**src/rtl/baser_257b_transcoder.sv**
```systemverilog
// -----------------------------------------------------------------------------
// baser_257b_transcoder
//
// Purpose:
//   Collects four consecutive 64b/66b blocks and compresses them into one
//   256b/257b transcoded block (IEEE 802.3 Clause 91 transcoding). The result
//   is held in a single-entry output register with a ready/valid handshake.
//   Saturating statistics counters track the produced blocks.
//
// Ports:
//   clk            rising-edge clock
//   i_rst_n        synchronous active-low reset
//   i_frame        66b input block: [65:64] sync header, [63:0] payload
//   i_valid        i_frame valid
//   o_ready        block can accept i_frame this cycle
//   i_clear        discard the partially collected group
//   o_tx_coded     257b transcoded block
//   o_valid        o_tx_coded valid
//   i_ready        downstream accepts o_tx_coded
//   o_hdr_err      output group contained an invalid sync header
//   o_block_count  257b blocks produced (saturating)
//   o_ctrl_count   257b blocks with o_tx_coded[0] = 0 (saturating)
//   o_err_count    257b blocks with o_hdr_err = 1 (saturating)
// -----------------------------------------------------------------------------
module baser_257b_transcoder #(
    parameter int DATA_WIDTH        = 64,
    parameter int HDR_WIDTH         = 2,
    parameter int FRAME_WIDTH       = 66,
    parameter int TRANSCODER_BLOCKS = 4,
    parameter int TC_WIDTH          = 257
) (
    input  logic                   clk,
    input  logic                   i_rst_n,
    input  logic [FRAME_WIDTH-1:0] i_frame,
    input  logic                   i_valid,
    output logic                   o_ready,
    input  logic                   i_clear,
    output logic [TC_WIDTH-1:0]    o_tx_coded,
    output logic                   o_valid,
    input  logic                   i_ready,
    output logic                   o_hdr_err,
    output logic [31:0]            o_block_count,
    output logic [31:0]            o_ctrl_count,
    output logic [31:0]            o_err_count
);

    typedef enum logic [1:0] {S0, S1, S2, S3} slot_state_e;

    slot_state_e                                 state_q;
    slot_state_e                                 fill_state;
    logic [TRANSCODER_BLOCKS-2:0][FRAME_WIDTH-1:0] slot_q;
    logic [TC_WIDTH-1:0]                         tx_coded_q;
    logic                                        valid_q;
    logic                                        hdr_err_q;
    logic [31:0]                                 block_count_q;
    logic [31:0]                                 ctrl_count_q;
    logic [31:0]                                 err_count_q;

    logic                                        accept;
    logic                                        load;
    logic [TRANSCODER_BLOCKS-1:0][FRAME_WIDTH-1:0] grp;
    logic [TRANSCODER_BLOCKS-1:0][DATA_WIDTH-1:0]  pay;
    logic [TRANSCODER_BLOCKS-1:0][DATA_WIDTH-5:0]  cmp;
    logic [TRANSCODER_BLOCKS-1:0]                d_flag;
    logic [TRANSCODER_BLOCKS-1:0]                bad_hdr;
    logic [TC_WIDTH-6:0]                         body;
    logic [TC_WIDTH-1:0]                         coded_d;
    logic                                        hdr_err_d;

    function automatic logic [31:0] sat_inc(input logic [31:0] v, input logic en);
        return (en && (v != 32'hFFFF_FFFF)) ? v + 32'd1 : v;
    endfunction

    assign o_ready = !valid_q || i_ready;
    assign accept  = i_valid && o_ready;
    // A clear in the same cycle as an accept restarts the group at slot 0.
    assign fill_state = i_clear ? S0 : state_q;
    assign load       = accept && (fill_state == S3);

    // The fourth block is taken straight from the input, so the group is
    // encoded in the same cycle it completes.
    assign grp = {i_frame, slot_q[2], slot_q[1], slot_q[0]};

    always_comb begin
        // NOTE: every combinational output gets a default first so no path
        // through the block leaves a value unassigned (no latch inferred).
        pay     = '0;
        cmp     = '0;
        d_flag  = '0;
        bad_hdr = '0;
        body    = '0;
        coded_d = '0;
        for (int k = 0; k < TRANSCODER_BLOCKS; k++) begin
            pay[k]     = grp[k][DATA_WIDTH-1:0];
            d_flag[k]  = (grp[k][FRAME_WIDTH-1 -: HDR_WIDTH] == 2'b01);
            // 2'b00 and 2'b11 are invalid; they are coded as control.
            bad_hdr[k] = (grp[k][FRAME_WIDTH-1] == grp[k][FRAME_WIDTH-2]);
            // Compressed first control block: type[7:4] then payload[63:8].
            cmp[k]     = {grp[k][DATA_WIDTH-1:8], grp[k][7:4]};
        end
        if (&d_flag) begin
            coded_d = {pay[3], pay[2], pay[1], pay[0], 1'b1};
        end else begin
            if (!d_flag[0])      body = {pay[3], pay[2], pay[1], cmp[0]};
            else if (!d_flag[1]) body = {pay[3], pay[2], cmp[1], pay[0]};
            else if (!d_flag[2]) body = {pay[3], cmp[2], pay[1], pay[0]};
            else                 body = {cmp[3], pay[2], pay[1], pay[0]};
            coded_d = {body, d_flag, 1'b0};
        end
        hdr_err_d = |bad_hdr;
    end

    // Slot counter, slot storage, output register and counters.
    always_ff @(posedge clk) begin
        if (!i_rst_n) begin
            // NOTE: slot storage is reset too, so a group abandoned by reset
            // never leaks stale payload into a later output.
            state_q       <= S0;
            slot_q        <= '0;
            tx_coded_q    <= '0;
            valid_q       <= 1'b0;
            hdr_err_q     <= 1'b0;
            block_count_q <= '0;
            ctrl_count_q  <= '0;
            err_count_q   <= '0;
        end else begin
            // NOTE: all state updates are non-blocking so every register
            // samples the pre-edge values regardless of statement order.
            if (accept) begin
                unique case (fill_state)
                    S0: begin slot_q[0] <= i_frame; state_q <= S1; end
                    S1: begin slot_q[1] <= i_frame; state_q <= S2; end
                    S2: begin slot_q[2] <= i_frame; state_q <= S3; end
                    S3: begin state_q <= S0; end
                    default: state_q <= S0;
                endcase
            end else if (i_clear) begin
                state_q <= S0;
            end

            if (load) begin
                tx_coded_q    <= coded_d;
                hdr_err_q     <= hdr_err_d;
                valid_q       <= 1'b1;
                block_count_q <= sat_inc(block_count_q, 1'b1);
                ctrl_count_q  <= sat_inc(ctrl_count_q, !coded_d[0]);
                err_count_q   <= sat_inc(err_count_q, hdr_err_d);
            end else if (i_ready) begin
                valid_q <= 1'b0;
            end
        end
    end

    assign o_tx_coded    = tx_coded_q;
    assign o_valid       = valid_q;
    assign o_hdr_err     = hdr_err_q;
    assign o_block_count = block_count_q;
    assign o_ctrl_count  = ctrl_count_q;
    assign o_err_count   = err_count_q;

endmodule

```
**config.mk**
```make
export PLATFORM = asap7
export DESIGN_NAME = baser_257b_transcoder
export DESIGN_NICKNAME = d
export VERILOG_FILES = /design/src/rtl/baser_257b_transcoder.sv
export SDC_FILE = /design/constraint.sdc
export NUM_CORES = 1
export LEC_CHECK = 0
export ABC_AREA = 1
export BUFFER_PORTS_ARGS = -buffer_cell BUFx2_ASAP7_75t_R
export CAP_MARGIN = 20
export CORE_MARGIN = 3
export CORE_UTILIZATION = 45
export CORNER = BC
export CTS_CLUSTER_SIZE = 8
export DETAILED_ROUTE_END_ITERATION = 7
export PLACE_DENSITY = 0.67
export SYNTH_ARGS = -nofsm -noshare
export SYNTH_HDL_FRONTEND = slang
export SYNTH_SLANG_ARGS = --single-unit
```
**constraint.sdc**
```tcl
# times in ps, capacitances in fF
create_clock -name clk -period 240 [get_ports clk]
set_input_delay 12 -clock clk [delete_from_list [all_inputs] [get_ports clk]]
set_output_delay 12 -clock clk [all_outputs]
set_load 2 [all_outputs]
```
# Word level (Yosys, flattened, before mapping)
# Index checks and enable logic that the tools add are counted.
classes:
  addsub: 3
  shifts: 0
  n_bitwise: 0
  mux: 9
  n_eq_ne: 14
  magnitude_cmp: 0
  reduce_logical: 17
  multipliers: 0
  n_div: 0
op_table:
  columns: ["op", "count"]
  rows:
  - ["$mux W192", 3]
  - ["$mux W197", 1]
  - ["$add A32 B1 Y32 const B", 3]
  - ["$ne A32 B32 Y1 const B", 3]
  - ["$reduce_and A2 Y1", 6]
  - ["$eq A2 B1 Y1 const B", 5]
  - ["$pmux W2 S4", 1]
  - ["$eq A1 B1 Y1", 4]
  - ["$eq A2 B2 Y1 const B", 2]
  - ["$logic_and A1 B1 Y1", 4]
  - ["$mux W2", 2]
  - ["$reduce_and A4 Y1", 1]
  - ["$reduce_or A4 Y1", 1]
  - ["$logic_not A1 Y1", 2]
  - ["$logic_not A2 Y1", 1]
  - ["$mux W1", 2]
  - ["$reduce_bool A2 Y1", 1]
  - ["$logic_or A1 B1 Y1", 1]
word_totals:
  wordCells: 53
  regBits: 555
  n_memories: 0
  input_bits: 71
  latchBits: 0
  mem_bits_rw: 0
  romBits: 0

# Longest topological paths before layout
# Gate-level depths: netlist of run 1.
depth:
  depth_word: 8
  depth_mapped: 10
  ltp_nobuf: 9

# Worst setup path before layout of run 1
# OpenSTA, ideal clock, no wires.
synth_timing:
  path_type: "register to register"
  from: "register ctrl_count_q[0] (netlist: o_ctrl_count[0])"
  to: "register ctrl_count_q[2] (netlist: o_ctrl_count[2])"
  period_less_slack_ps: 236.8
  arrival_ps: 222.0
  path_slack_ps: 3.2
  path_stages_with_launch: 10
  path_buffers: 1
  path_cell_list: "DFFHQNx1 > NOR2x2 > NAND2x2 > NOR2x2 > NAND2x2 > OAI21x1 > NOR2x2 > BUFx3 > NAND2x1 > AOI21x1"
synth_between:
  elab_chain_cells: 3
  elab_cells_between_ends: 4
  classes_between: "1 x add/sub; 1 x eq/ne; 2 x reduce/logical"
synth_rtl:
  columns: ["element", "line_no", "rtl"]
  rows:
  - ["start, declared", "56", "logic [31:0] ctrl_count_q;"]
  - ["start signal, assigned", "146", "ctrl_count_q <= sat_inc(ctrl_count_q, !coded_d[0]);"]
  - ["parallel branches: the longest is 3 deep, another holds $add A32 B1 Y32", null, null]
# Parallel ways; which one is timed is not known.
# A chain may end at the register's enable or synchronous reset.

# Worst setup path in the final report of run 1
layout_timing:
  from: "register valid_q (netlist: o_valid)"
  to: "register tx_coded_q[47] (netlist: o_tx_coded[47])"
layout_between:
  elab_chain_cells: 4
layout_rtl:
  columns: ["element", "line_no", "rtl"]
  rows:
  - ["start, declared", "53", "logic valid_q;"]
  - ["start signal, assigned", "121", "valid_q <= 1'b0;"]
  - ["start signal, assigned", "144", "valid_q <= 1'b1;"]
  - ["start signal, assigned", "149", "valid_q <= 1'b0;"]
  - ["$logic_not A1 Y1", "74", "assign o_ready = !valid_q || i_ready;"]
  - ["$logic_or A1 B1 Y1", "74", null]
  - ["$logic_and A1 B1 Y1", "75", "assign accept = i_valid && o_ready;"]
  - ["$logic_and A1 B1 Y1", "78", "assign load = accept && (fill_state == S3);"]
  - ["end signal, assigned", "142", "tx_coded_q <= coded_d;"]
  - ["end, declared", "52", "logic [TC_WIDTH-1:0] tx_coded_q;"]
# No other way between the ends.

==> results of run 1 <==
## synth_stat cells
cell type	count	area share (%)
INVx1_ASAP7_75t_R	590	6.6
AO31x2_ASAP7_75t_R	1	0.060
OAI21x1_ASAP7_75t_R	67	2.0
AND3x1_ASAP7_75t_R	77	1.7
AOI21x1_ASAP7_75t_R	93	2.8
NAND2x2_ASAP7_75t_R	6	0.23
XOR2x2_ASAP7_75t_R	37	1.5
NOR3x1_ASAP7_75t_R	21	0.87
AO32x1_ASAP7_75t_R	1	0.030
OR3x1_ASAP7_75t_R	1	0.023
NAND2x1_ASAP7_75t_R	396	8.9
AND2x2_ASAP7_75t_R	21	0.47
AO21x1_ASAP7_75t_R	209	4.7
AND4x1_ASAP7_75t_R	8	0.21
INVx3_ASAP7_75t_R	1	0.019
BUFx4f_ASAP7_75t_R	1	0.030
BUFx2_ASAP7_75t_R	193	3.6
XNOR2x2_ASAP7_75t_R	4	0.17
OR2x2_ASAP7_75t_R	4	0.090
OA211x2_ASAP7_75t_R	198	5.9
AO22x1_ASAP7_75t_R	62	2.1
INVx2_ASAP7_75t_R	1	0.015
BUFx12f_ASAP7_75t_R	2	0.14
OA21x2_ASAP7_75t_R	17	0.45
NOR2x2_ASAP7_75t_R	8	0.30
OAI22x1_ASAP7_75t_R	193	7.2
DFFHQNx1_ASAP7_75t_R	555	42
NAND3x1_ASAP7_75t_R	21	0.87
NOR2x1_ASAP7_75t_R	309	7.0
BUFx6f_ASAP7_75t_R	3	0.11
BUFx3_ASAP7_75t_R	4	0.090
## kinds of logic (layout without fill, tap and decap cells)
family / after synthesis / count (layout)
AOI/OAI and AO/OA: 841 / 841
xor gates and xnor gates: 41 / 41
buffers and inverters: 795 / 1607
DFF: 555 / 555
and+or+nand+nor: 872 / 872
## worst max-delay path: cells and delay by family, from the launching register on
family | cells | cell delay (ps)
buf+inv | 2 | 40
compound gates | 2 | 42
flops | 1 | 41
simple gates | 3 | 58
## placed cells by master, fill, tap and decap left out, drive strengths merged
cell and count:
BUF 1009, INV 592, DFFHQN 555, NAND2 402, NOR2 317, AO21 209, OA211 198, OAI22 193
AOI21 93, AND3 77, OAI21 67, AO22 62, XOR2 37, AND2 21, NOR3 21, NAND3 21
OA21 17, AND4 8, CKINVDC 6, OR2 4, XNOR2 4, AO32 1, AO31 1, OR3 1
## through the flow
step | cells | instance area [µm²] | setup TNS [ps] | util, %
final | 4184 | 482 | 0 | 56.9
after global routing | 4184 | 482 | -0.692 | 56.9
after global placement | 3717 | 427 | 0 | 50.4
after floorplan | 3104 | 389 | 0 | -
after detailed placement | 3717 | 427 | 0 | 50.4
after CTS | 4176 | 481 | 0 | 56.8
## per-layer routing
| metal | track usage [%] | up-vias | share of wire [%] |
|---|---|---|---|
| M3 | 19.6 | 1848 | 45 |
| M2 | 22.9 | 16000 | 38 |
| M7 | 0 | - | 0 |
| M6 | 0 | 0 | 0 |
| M1 | - | 11600 | - |
| M5 | 3.28 | 0 | 4.8 |
| M4 | 4.21 | 385 | 12 |
## power groups by stage
stage / sequential [mW] / clock [mW] / combinational (mW)
after floorplan: 3.71 / 0 / 0.355
after global placement: 3.72 / 0 / 0.464
after detailed placement: 3.72 / 0 / 0.464
after CTS: 3.64 / 4.70 / 0.575
after global routing: 3.64 / 4.84 / 0.608
final: 3.64 / 4.69 / 0.583
## flip-flops by register name (all words and copies together), names as in the netlist
| name | count |
|---|---|
| cmp | 180 |
| grp | 18 |
| o_block_count | 32 |
| o_ctrl_count | 32 |
| o_err_count | 32 |
| o_hdr_err | 1 |
| o_tx_coded | 257 |
| o_valid | 1 |
| state_q | 2 |
## timing repair
item / in CTS / in global routing
hold endpoints to repair: 312 / 0
resized for setup: 0 / 14
hold buffers: 372 / 0
setup buffers: 0 / 8
setup endpoints to repair: 0 / 98
## worst paths after layout
check	start	endpoint	slack (ps)
min reg2reg	o_tx_coded[33]	o_tx_coded[33]	36
max	o_valid	o_tx_coded[47]	7
min	i_clear	state_q[1]	6
max reg2reg	o_valid	o_tx_coded[47]	7
## cell type report
cell class                 instances  area share, %
timing repair buffer             928           15.2
inverter                         592           5.39
sequential                       555           33.5
clock buffer                      81           5.14
multi-input combinational       1754           38.5
clock inverter                     6          0.568
tap                              268           1.62
==> run_summary.xml, run 1 <==
<?xml version="1.0" encoding="UTF-8"?>
<metrics>
  <group name="run_status">
    <metric name="run_status" unit="">complete, but fails checks</metric>
    <metric name="failed_checks" unit="">slew limit</metric>
  </group>
  <group name="clocking">
    <metric name="cts_root_buf" unit="">BUFx8_ASAP7_75t_R</metric>
    <metric name="clock_sinks" unit="">555</metric>
    <metric name="buffer_depth_of_the_longest_clock_path" unit="">3</metric>
    <metric name="clock_latency" unit="ps">79</metric>
    <metric name="tritoncts" unit="">done</metric>
    <metric name="cts-htree-levels" unit="">3</metric>
    <metric name="clk_pin_slew" unit="ps">8</metric>
    <metric name="cts-buffers-inserted" unit="">79</metric>
  </group>
  <group name="timing">
    <metric name="final.min_clock_period" unit="ps">233</metric>
    <metric name="holdWs" unit="ps">5.81</metric>
    <metric name="least_margin_pin_slew" unit="ps">351</metric>
    <metric name="fmax" unit="GHz">4.28</metric>
    <metric name="grt_setup_unrepaired" unit="">true</metric>
    <metric name="post_layout_worst_setup_margin" unit="ps">6.53</metric>
    <metric name="timing.clock.skew" unit="ps">10.2</metric>
    <metric name="timing.final.crit_share" unit="%">97.3</metric>
    <metric name="timing.final.setup_violations" unit="">0</metric>
    <metric name="hold_viol" unit="">0</metric>
    <metric name="slew_viol_final" unit="">20</metric>
    <metric name="slew_headroom" unit="%">-9.83</metric>
  </group>
  <group name="global_route">
    <metric name="total_track_usage" unit="%">10.2</metric>
    <metric name="grt_start_max_net_pins" unit="">87</metric>
    <metric name="first_global_vias" unit="">27300</metric>
    <metric name="globalRoute.totalOverflow" unit="">0</metric>
    <metric name="grt_first_pass_wirelength" unit="mm">16.2</metric>
  </group>
  <group name="logic_synthesis">
    <metric name="syn-mean-instance-area" unit="µm²">0.125</metric>
    <metric name="synth_seq_area_share" unit="%">41.7</metric>
    <metric name="syn-instance-count" unit="">3104</metric>
    <metric name="mapped_area" unit="µm²">389</metric>
    <metric name="synth-adder-area-share" unit="%">0</metric>
    <metric name="synthesized_net_count" unit="">3175</metric>
    <metric name="netlist-cell-type-count" unit="">31</metric>
    <metric name="number_of_synthesized_register_bits" unit="">555</metric>
    <metric name="area_fraction_in_compound_gates_after_synthesis" unit="%">25.3</metric>
    <metric name="synthXorXnorAreaFrac" unit="%">1.69</metric>
    <metric name="synth.yosys.warnings" unit="">1</metric>
    <metric name="yosys.area_share.simple" unit="%">20.7</metric>
    <metric name="largest_family_of_logic_cells_by_synthesized_area" unit="">compound AO/OA/AOI/OAI gates</metric>
  </group>
  <group name="die">
    <metric name="num_rows" unit="">107</metric>
    <metric name="die-area" unit="µm²">1250</metric>
    <metric name="floorplan.io_pins" unit="">427</metric>
    <metric name="core-area" unit="µm²">847</metric>
    <metric name="die_height" unit="µm">35.4</metric>
    <metric name="die_width" unit="µm">35.4</metric>
    <metric name="effective_utilization_at_floorplan" unit="%">45.9</metric>
  </group>
  <group name="power">
    <metric name="power.share.clock" unit="%">52.6</metric>
    <metric name="share_comb_of_total_power" unit="%">6.5</metric>
    <metric name="switchingPower" unit="mW">2.06</metric>
    <metric name="max-vdd-ir-drop" unit="V">0.00892</metric>
    <metric name="switching_share" unit="%">23.1</metric>
    <metric name="finalPower" unit="mW">8.91</metric>
    <metric name="cell_internal_pwr" unit="mW">6.85</metric>
    <metric name="power.leakage" unit="nW">308</metric>
    <metric name="p_per_area" unit="nW/µm²">18500</metric>
    <metric name="power.share.sequential" unit="%">40.9</metric>
  </group>
  <group name="run">
    <metric name="max-cap-violations" unit="">0</metric>
  </group>
  <group name="worst_setup_path">
    <metric name="critical_path.cell_chain" unit="">OAI21x1 -&gt; NOR2x1 -&gt; NAND2x2 -&gt; AND2x2 -&gt; INVx3 -&gt; BUFx24 -&gt; OAI22x1</metric>
    <metric name="worst-endpoint-arrival" unit="ps">294</metric>
    <metric name="cpMaxStageDelayCell" unit="">DFFHQNx1_ASAP7_75t_R</metric>
    <metric name="worst_path_largest_cell_delay" unit="ps">41</metric>
    <metric name="cells_on_worst_reg2reg_path" unit="">7</metric>
    <metric name="critical_path.endpoint_type" unit="">register</metric>
    <metric name="cp.required" unit="ps">301</metric>
    <metric name="worstPathMaxFanout" unit="">44</metric>
    <metric name="critPathLaunchType" unit="">register</metric>
    <metric name="criticalPathCategory" unit="">register to register</metric>
  </group>
  <group name="route">
    <metric name="initialDrtViolationCount" unit="">622</metric>
    <metric name="route.m4.wl" unit="mm">1.34</metric>
    <metric name="dr_total_vias" unit="">29800</metric>
    <metric name="drcViolationCount" unit="">0</metric>
    <metric name="route.m3.wl" unit="mm">5.06</metric>
    <metric name="vias_per_cell" unit="">7.13</metric>
    <metric name="detailed_route_wire_length_per_cell" unit="µm">2.66</metric>
    <metric name="final_ant_viol_nets" unit="">0</metric>
    <metric name="detail_route.wirelength" unit="mm">11.1</metric>
    <metric name="first_pass_iteration_count_of_the_detailed_router" unit="">4</metric>
    <metric name="drt-m2-wl" unit="mm">4.20</metric>
  </group>
  <group name="hold_path">
    <metric name="worst_hold_path.num_cells" unit="">6</metric>
    <metric name="holdCritPathClass" unit="">input port to register</metric>
  </group>
  <group name="cells_and_area">
    <metric name="insertedDiodeCount" unit="">0</metric>
    <metric name="area_delta_synth_final" unit="%">24.2</metric>
    <metric name="filler_cell_count" unit="">4241</metric>
    <metric name="fraction_of_layout_instances_using_a_drive_strength_above_1" unit="%">33.9</metric>
    <metric name="nets" unit="">3981</metric>
    <metric name="multi_input_comb_area" unit="µm²">186</metric>
    <metric name="seq_area" unit="µm²">162</metric>
  </group>
  <group name="placed_design">
    <metric name="globalplace.congestion" unit="">0.581</metric>
    <metric name="placement.setup.worst_slack" unit="ps">4.40</metric>
    <metric name="dp_hpwl" unit="mm">7.98</metric>
    <metric name="portBuffers" unit="">426</metric>
  </group>
</metrics>
No activity file was read; power rests on OpenSTA's default activity.
==> inputs of run 2 (changes only) <==
--- a/config.mk
+++ b/config.mk
@@ -8,12 +8,13 @@
 export ABC_AREA = 1
 export BUFFER_PORTS_ARGS = -buffer_cell BUFx2_ASAP7_75t_R
 export CAP_MARGIN = 20
+export CORE_ASPECT_RATIO = 0.6
 export CORE_MARGIN = 3
-export CORE_UTILIZATION = 45
+export CORE_UTILIZATION = 53
 export CORNER = BC
 export CTS_CLUSTER_SIZE = 8
 export DETAILED_ROUTE_END_ITERATION = 7
-export PLACE_DENSITY = 0.67
+export PLACE_DENSITY = 0.77
 export SYNTH_ARGS = -nofsm -noshare
 export SYNTH_HDL_FRONTEND = slang
 export SYNTH_SLANG_ARGS = --single-unit
==> constraint.sdc (replaced) <==
# times in ps, capacitances in fF
create_clock -name clk -period 240 [get_ports clk]
set_input_delay 12 -clock clk [delete_from_list [all_inputs] [get_ports clk]]
set_output_delay 12 -clock clk [all_outputs]
set_load 0.5 [all_outputs]
==> run 2 against run 1 <==
Against the previous run: the flow finishes with violations (setup timing); first-iteration DRC count rose by 10%; fmax down 3.0%; via count is 4.0% higher; hold slack worse by 0.88 ps; cell count fell by 2.4%; total power shrank 0.44%; largest cell class unchanged; highest routed layer is now M7.
==> run_summary.xml, run 2 (synthesis gave the netlist of run 1 again) <==
<?xml version="1.0" encoding="UTF-8"?>
<metrics>
  <group name="worst_setup_path">
    <metric name="cpMaxStageDelayCell" unit="">DFFHQNx1_ASAP7_75t_R</metric>
    <metric name="cpMostUsedCell" unit="">NAND2x1_ASAP7_75t_R</metric>
    <metric name="cp.required" unit="ps">300</metric>
    <metric name="worst_path_largest_cell_delay" unit="ps">42</metric>
    <metric name="crit_family" unit="">compound AO/OA/AOI/OAI gates</metric>
    <metric name="critical_path_buf_inv_count" unit="">2</metric>
    <metric name="worstPathMaxFanout" unit="">45</metric>
    <metric name="criticalPathCategory" unit="">register to register</metric>
    <metric name="critical_path.endpoint_type" unit="">register</metric>
    <metric name="worstReg2RegEnd" unit="">o_tx_coded[149]</metric>
    <metric name="worst-r2r-setup-slack" unit="ps">-0.8</metric>
    <metric name="timing.rr.start" unit="">grp[130]</metric>
    <metric name="worst-endpoint-arrival" unit="ps">301</metric>
    <metric name="cells_on_worst_reg2reg_path" unit="">8</metric>
    <metric name="critPathLaunchType" unit="">register</metric>
    <metric name="critical_path.cell_chain" unit="">INVx1 -&gt; NAND2x1 -&gt; NOR2x2 -&gt; NAND2x1 -&gt; AO21x2 -&gt; BUFx24 -&gt; AO21x1 -&gt; OAI22x1</metric>
  </group>
  <group name="clocking">
    <metric name="clk_pin_slew" unit="ps">8</metric>
    <metric name="cts-buffers-inserted" unit="">79</metric>
    <metric name="cts-htree-levels" unit="">3</metric>
    <metric name="tritoncts" unit="">done</metric>
    <metric name="buffer_depth_of_the_longest_clock_path" unit="">3</metric>
    <metric name="clock_sinks" unit="">555</metric>
    <metric name="clock_latency" unit="ps">78</metric>
    <metric name="cts_root_buf" unit="">BUFx8_ASAP7_75t_R</metric>
  </group>
  <group name="die">
    <metric name="effective_utilization_at_floorplan" unit="%">54.3</metric>
    <metric name="num_rows" unit="">76</metric>
    <metric name="die_height" unit="µm">27.0</metric>
    <metric name="die-area" unit="µm²">1100</metric>
    <metric name="floorplan.io_pins" unit="">427</metric>
    <metric name="core-area" unit="µm²">716</metric>
    <metric name="die_width" unit="µm">41.0</metric>
  </group>
  <group name="power">
    <metric name="finalPower" unit="mW">8.87</metric>
    <metric name="power.leakage" unit="nW">309</metric>
    <metric name="p_per_area" unit="nW/µm²">18600</metric>
    <metric name="max-vdd-ir-drop" unit="V">0.00758</metric>
  </group>
  <group name="timing">
    <metric name="post_layout_worst_setup_margin" unit="ps">-0.815</metric>
    <metric name="timing.clock.skew" unit="ps">8.16</metric>
    <metric name="slew_headroom" unit="%">25.0</metric>
    <metric name="timing.final.crit_share" unit="%">100</metric>
    <metric name="final.min_clock_period" unit="ps">241</metric>
    <metric name="least_margin_pin_slew" unit="ps">240</metric>
    <metric name="slew_viol_final" unit="">0</metric>
    <metric name="hold_viol" unit="">0</metric>
    <metric name="fmax" unit="GHz">4.15</metric>
    <metric name="timing.final.setup_violations" unit="">2</metric>
  </group>
  <group name="placed_design">
    <metric name="placement.setup.worst_slack" unit="ps">-1.93</metric>
    <metric name="globalplace.congestion" unit="">0.606</metric>
    <metric name="dp_hpwl" unit="mm">7.90</metric>
    <metric name="portBuffers" unit="">426</metric>
    <metric name="post-place-cells" unit="">3634</metric>
  </group>
  <group name="route">
    <metric name="first_pass_iteration_count_of_the_detailed_router" unit="">6</metric>
    <metric name="detail_route.wirelength" unit="mm">11.2</metric>
    <metric name="dr_total_vias" unit="">31000</metric>
    <metric name="detailed_route_wire_length_per_cell" unit="µm">2.74</metric>
    <metric name="initialDrtViolationCount" unit="">686</metric>
    <metric name="final_ant_viol_nets" unit="">0</metric>
    <metric name="drcViolationCount" unit="">0</metric>
    <metric name="vias_per_cell" unit="">7.60</metric>
  </group>
  <group name="cells_and_area">
    <metric name="commonest_non_fill_non_tap_cells_in_the_layout" unit="">BUFx2_ASAP7_75t_R (772), INVx1_ASAP7_75t_R (587), DFFHQNx1_ASAP7_75t_R (554)</metric>
    <metric name="mostFrequentLayoutCell" unit="">BUFx2_ASAP7_75t_R</metric>
    <metric name="final_cell_count_no_fill" unit="">4083</metric>
    <metric name="fraction_of_layout_instances_using_a_drive_strength_above_1" unit="%">33.6</metric>
    <metric name="filler_cell_count" unit="">3325</metric>
    <metric name="area_delta_synth_final" unit="%">23.0</metric>
    <metric name="largest_register_ff_count" unit="">257</metric>
    <metric name="fin_util" unit="%">66.8</metric>
    <metric name="insertedDiodeCount" unit="">0</metric>
    <metric name="nets" unit="">3957</metric>
  </group>
  <group name="hold_path">
    <metric name="holdCritPathClass" unit="">input port to register</metric>
    <metric name="hold_path_end" unit="">o_tx_coded[0]</metric>
    <metric name="min-delay-start" unit="">i_rst_n</metric>
    <metric name="worst_hold_path.num_cells" unit="">6</metric>
  </group>
  <group name="global_route">
    <metric name="grt_first_pass_wirelength" unit="mm">16.3</metric>
    <metric name="globalRoute.totalOverflow" unit="">0</metric>
    <metric name="grt_start_max_net_pins" unit="">128</metric>
    <metric name="first_global_vias" unit="">28200</metric>
    <metric name="total_track_usage" unit="%">11.6</metric>
  </group>
  <group name="run">
    <metric name="max-cap-violations" unit="">0</metric>
  </group>
  <group name="run_status">
    <metric name="run_status" unit="">complete, but fails checks</metric>
    <metric name="failed_checks" unit="">setup timing</metric>
  </group>
</metrics>
## run 2: final cells by class
class / count / area [µm²] / area share (%)
multi-input combinational: 1754 / 186 / 38.9
timing repair buffer: 904 / 71.3 / 14.9
clock inverter: 4 / 1.69 / 0.354
sequential: 555 / 162 / 33.9
tap: 191 / 5.57 / 1.17
clock buffer: 83 / 25.4 / 5.32
inverter: 592 / 26.0 / 5.45
## run 2: through the flow
step | cell area, µm² | hold WS [ps] | TNS [ps]
6_report | 478 | 4.93 | -1.10
4_1_cts | 476 | 0.180 | 0
2_1_floorplan | 389 | 16.4 | 0
3_5_place_dp | 424 | 31.3 | -2.06
3_3_place_gp | 424 | 31.0 | 0
5_1_grt | 478 | 1.03 | -0.175
## run 2: layer usage
| layer | routed length, µm | vias to the layer above | track usage (%) |
|---|---|---|---|
| M1 | - | 11500 | - |
| M2 | 3810 | 16700 | 24.9 |
| M3 | 5390 | 2308 | 23.7 |
| M4 | 1280 | 550 | 3.64 |
| M5 | 699 | 13 | 4.13 |
| M6 | 7 | 2 | 0 |
| M7 | 4 | - | 0.0453 |
## run 2: worst reg2reg max path: stages, from the launching register on
cell and delay, ps:
DFFHQNx1_ASAP7_75t_R 42, INVx1_ASAP7_75t_R 11, NAND2x1_ASAP7_75t_R 13, NOR2x2_ASAP7_75t_R 17
NAND2x1_ASAP7_75t_R 15, AO21x2_ASAP7_75t_R 31, BUFx24_ASAP7_75t_R 34, AO21x1_ASAP7_75t_R 51
OAI22x1_ASAP7_75t_R 9
## run 2: how the worst max path moves through the flow
stage,from,endpoint,depth (start not counted)
3_3_place_gp,o_err_count[0],o_err_count[25],10
6_report,grp[130],o_tx_coded[149],8
2_1_floorplan,o_ctrl_count[0],o_ctrl_count[2],9
4_1_cts,o_block_count[4],o_block_count[27],9
5_1_grt,o_valid,o_ctrl_count[0],9
3_5_place_dp,o_err_count[0],o_err_count[25],10
## run 2: power by group
group          internal, mW  total [mW]  switching (mW)
Sequential             3.60        3.64          0.0450
Combinational         0.246       0.566           0.320
Clock                  3.03        4.66            1.63
## run 2: what timing repair did
action,CTS,global route
gates resized for setup,1,17
pin swaps,1,10
endpoints found under the setup margin,27,218
gates cloned,0,2
setup buffers,2,12
hold buffers,347,0
hold endpoints to repair,286,0
==> inputs of run 3 (changes only) <==
--- a/config.mk
+++ b/config.mk
@@ -15,6 +15,7 @@
 export CTS_CLUSTER_SIZE = 8
 export DETAILED_ROUTE_END_ITERATION = 7
 export PLACE_DENSITY = 0.77
+export SETUP_SLACK_MARGIN = 40.0
 export SYNTH_ARGS = -nofsm -noshare
 export SYNTH_HDL_FRONTEND = slang
 export SYNTH_SLANG_ARGS = --single-unit
==> run 3 against run 2 <==
Against the previous run: the run now ends clean; sequential share of layout area is 2.3 points lower; final area is 7.3% higher; first-iteration DRC count is 0.87% lower; global-route usage is 1.2 points higher; clock power hardly changed; hold slack better by 0.16 ps; critical path depth is 1 lower; critical endpoint is now o_tx_coded[108]; largest cell class unchanged.
==> run_summary.xml, run 3 (synthesis gave the netlist of run 1 again) <==
<?xml version="1.0" encoding="UTF-8"?>
<metrics>
  <group name="run_status">
    <metric name="run_status" unit="">completed</metric>
  </group>
  <group name="route">
    <metric name="first_pass_iteration_count_of_the_detailed_router" unit="">6</metric>
    <metric name="final_ant_viol_nets" unit="">0</metric>
    <metric name="vias_per_cell" unit="">7.67</metric>
    <metric name="detail_route.wirelength" unit="mm">12.3</metric>
    <metric name="dr_total_vias" unit="">32700</metric>
    <metric name="drcViolationCount" unit="">0</metric>
    <metric name="detailed_route_wire_length_per_cell" unit="µm">2.89</metric>
    <metric name="initialDrtViolationCount" unit="">680</metric>
  </group>
  <group name="power">
    <metric name="switching_share" unit="%">23.4</metric>
    <metric name="finalPower" unit="mW">9.00</metric>
    <metric name="power.leakage" unit="nW">368</metric>
    <metric name="cell_internal_pwr" unit="mW">6.89</metric>
    <metric name="share_comb_of_total_power" unit="%">7.4</metric>
    <metric name="max-vdd-ir-drop" unit="V">0.00899</metric>
    <metric name="power.share.sequential" unit="%">40.5</metric>
    <metric name="p_per_area" unit="nW/µm²">17600</metric>
    <metric name="power.share.clock" unit="%">52.1</metric>
    <metric name="switchingPower" unit="mW">2.11</metric>
  </group>
  <group name="clocking">
    <metric name="cts-htree-levels" unit="">3</metric>
    <metric name="cts-buffers-inserted" unit="">79</metric>
    <metric name="cts_root_buf" unit="">BUFx8_ASAP7_75t_R</metric>
    <metric name="clk_pin_slew" unit="ps">9</metric>
    <metric name="tritoncts" unit="">done</metric>
    <metric name="clock_latency" unit="ps">81</metric>
    <metric name="buffer_depth_of_the_longest_clock_path" unit="">3</metric>
    <metric name="clock_sinks" unit="">555</metric>
  </group>
  <group name="worst_setup_path">
    <metric name="worst-endpoint-arrival" unit="ps">308</metric>
    <metric name="criticalPathCategory" unit="">register to register</metric>
    <metric name="cp.required" unit="ps">310</metric>
    <metric name="critical_path.endpoint_type" unit="">register</metric>
    <metric name="critPathLaunchType" unit="">register</metric>
    <metric name="worstPathMaxFanout" unit="">48</metric>
  </group>
  <group name="die">
    <metric name="effective_utilization_at_floorplan" unit="%">54.3</metric>
    <metric name="num_rows" unit="">76</metric>
    <metric name="core-area" unit="µm²">716</metric>
    <metric name="die-area" unit="µm²">1100</metric>
    <metric name="die_width" unit="µm">41.0</metric>
    <metric name="floorplan.io_pins" unit="">427</metric>
    <metric name="die_height" unit="µm">27.0</metric>
  </group>
  <group name="global_route">
    <metric name="grt_first_pass_wirelength" unit="mm">17.9</metric>
    <metric name="first_global_vias" unit="">29500</metric>
    <metric name="total_track_usage" unit="%">12.8</metric>
    <metric name="grt_start_max_net_pins" unit="">113</metric>
    <metric name="globalRoute.totalOverflow" unit="">0</metric>
  </group>
  <group name="cells_and_area">
    <metric name="mostFrequentLayoutCell" unit="">BUFx2_ASAP7_75t_R</metric>
    <metric name="commonest_non_fill_non_tap_cells_in_the_layout" unit="">BUFx2_ASAP7_75t_R (765), INVx1_ASAP7_75t_R (583), DFFHQNx1_ASAP7_75t_R (548)</metric>
    <metric name="largest_register_ff_count" unit="">257</metric>
    <metric name="area_delta_synth_final" unit="%">32.0</metric>
    <metric name="fraction_of_layout_instances_using_a_drive_strength_above_1" unit="%">38.6</metric>
    <metric name="final_cell_count_no_fill" unit="">4266</metric>
    <metric name="insertedDiodeCount" unit="">0</metric>
    <metric name="nets" unit="">4138</metric>
  </group>
  <group name="placed_design">
    <metric name="dp_hpwl" unit="mm">8.00</metric>
    <metric name="globalplace.congestion" unit="">0.588</metric>
    <metric name="placement.setup.worst_slack" unit="ps">4.51</metric>
    <metric name="portBuffers" unit="">426</metric>
    <metric name="post-place-cells" unit="">3649</metric>
  </group>
  <group name="timing">
    <metric name="slew_headroom" unit="%">42.1</metric>
    <metric name="timing.final.setup_violations" unit="">0</metric>
    <metric name="least_margin_pin_slew" unit="ps">185</metric>
    <metric name="fmax" unit="GHz">4.19</metric>
    <metric name="hold_viol" unit="">0</metric>
    <metric name="slew_viol_final" unit="">0</metric>
    <metric name="post_layout_worst_setup_margin" unit="ps">1.51</metric>
    <metric name="holdWs" unit="ps">5.09</metric>
    <metric name="grt_setup_unrepaired" unit="">true</metric>
    <metric name="final.min_clock_period" unit="ps">238</metric>
    <metric name="finalSetupTns" unit="ps">0</metric>
    <metric name="timing.final.crit_share" unit="%">99.4</metric>
    <metric name="timing.clock.skew" unit="ps">10.8</metric>
  </group>
  <group name="hold_path">
    <metric name="holdCritPathClass" unit="">input port to register</metric>
  </group>
  <group name="run">
    <metric name="max-cap-violations" unit="">0</metric>
  </group>
</metrics>
run 3: power groups by stage:
| stage | registers, mW | clock network, mW | logic [mW] |
|---|---|---|---|
| 3_5_place_dp | 3.72 | 0 | 0.452 |
| 2_1_floorplan | 3.71 | 0 | 0.368 |
| 6_report | 3.64 | 4.69 | 0.670 |
| 5_1_grt | 3.64 | 4.82 | 0.691 |
| 4_1_cts | 3.64 | 4.67 | 0.649 |
| 3_3_place_gp | 3.72 | 0 | 0.449 |
run 3: repair_timing:
action | 4_1_cts | 5_1_grt
hold buffers | 336 | 0
endpoints found under the hold margin | 296 | 0
setup buffers | 120 | 12
setup endpoints to repair | 415 | 503
gates resized for setup | 292 | 17
gates cloned | 60 | 0
pin swaps | 132 | 30
run 3: path summary, 6_finish.rpt:
check,cells past startpoint,to,slack (ps),startpoint
setup / recovery,7,o_tx_coded[108],2,grp[64]
hold / removal,6,o_tx_coded[204],5,i_frame[11]
setup reg to reg,7,o_tx_coded[108],2,grp[64]
hold reg to reg,1,o_tx_coded[40],36,o_tx_coded[40]
run 3: cell type report:
cell class                      count  area [µm²]
Fill cell                        3114         203
Timing Repair inverter              1      0.0875
Clock buffer                       83        24.7
Tap cell                          191        5.57
Clock inverter                      6        2.80
Sequential cell                   555         162
Timing Repair Buffer             1082         101
Inverter                          592        26.2
Multi-Input combinational cell   1756         191
run 3: through the flow:
stage                     area, µm²  utilization (%)
after floorplan                 394                -
after global placement          427             59.6
after detailed placement        427             59.6
after CTS                       510             71.3
after global routing            513             71.6
final                           513             71.6
run 3: metal layers:
| metal | track usage [%] | wire length, µm | vias up | share of wire, % |
|---|---|---|---|---|
| M7 | 0 | 0 | - | 0 |
| M6 | 0 | 0 | 0 | 0 |
| M5 | 3.92 | 644 | 6 | 5.2 |
| M4 | 4.10 | 1660 | 541 | 13 |
| M3 | 26.1 | 5920 | 2779 | 48 |
| M2 | 28.2 | 4110 | 17500 | 33 |
| M1 | - | - | 11900 | - |
run 3: critical path, stage by stage, from the launching register on:
cell and delay (ps):
DFFHQNx1_ASAP7_75t_R 40, INVx1_ASAP7_75t_R 11, NAND2x1_ASAP7_75t_R 17, NOR2x2_ASAP7_75t_R 17, NAND3x2_ASAP7_75t_R 29, BUFx12f_ASAP7_75t_R 21
AND3x1_ASAP7_75t_R 37, OAI22x1_ASAP7_75t_R 12
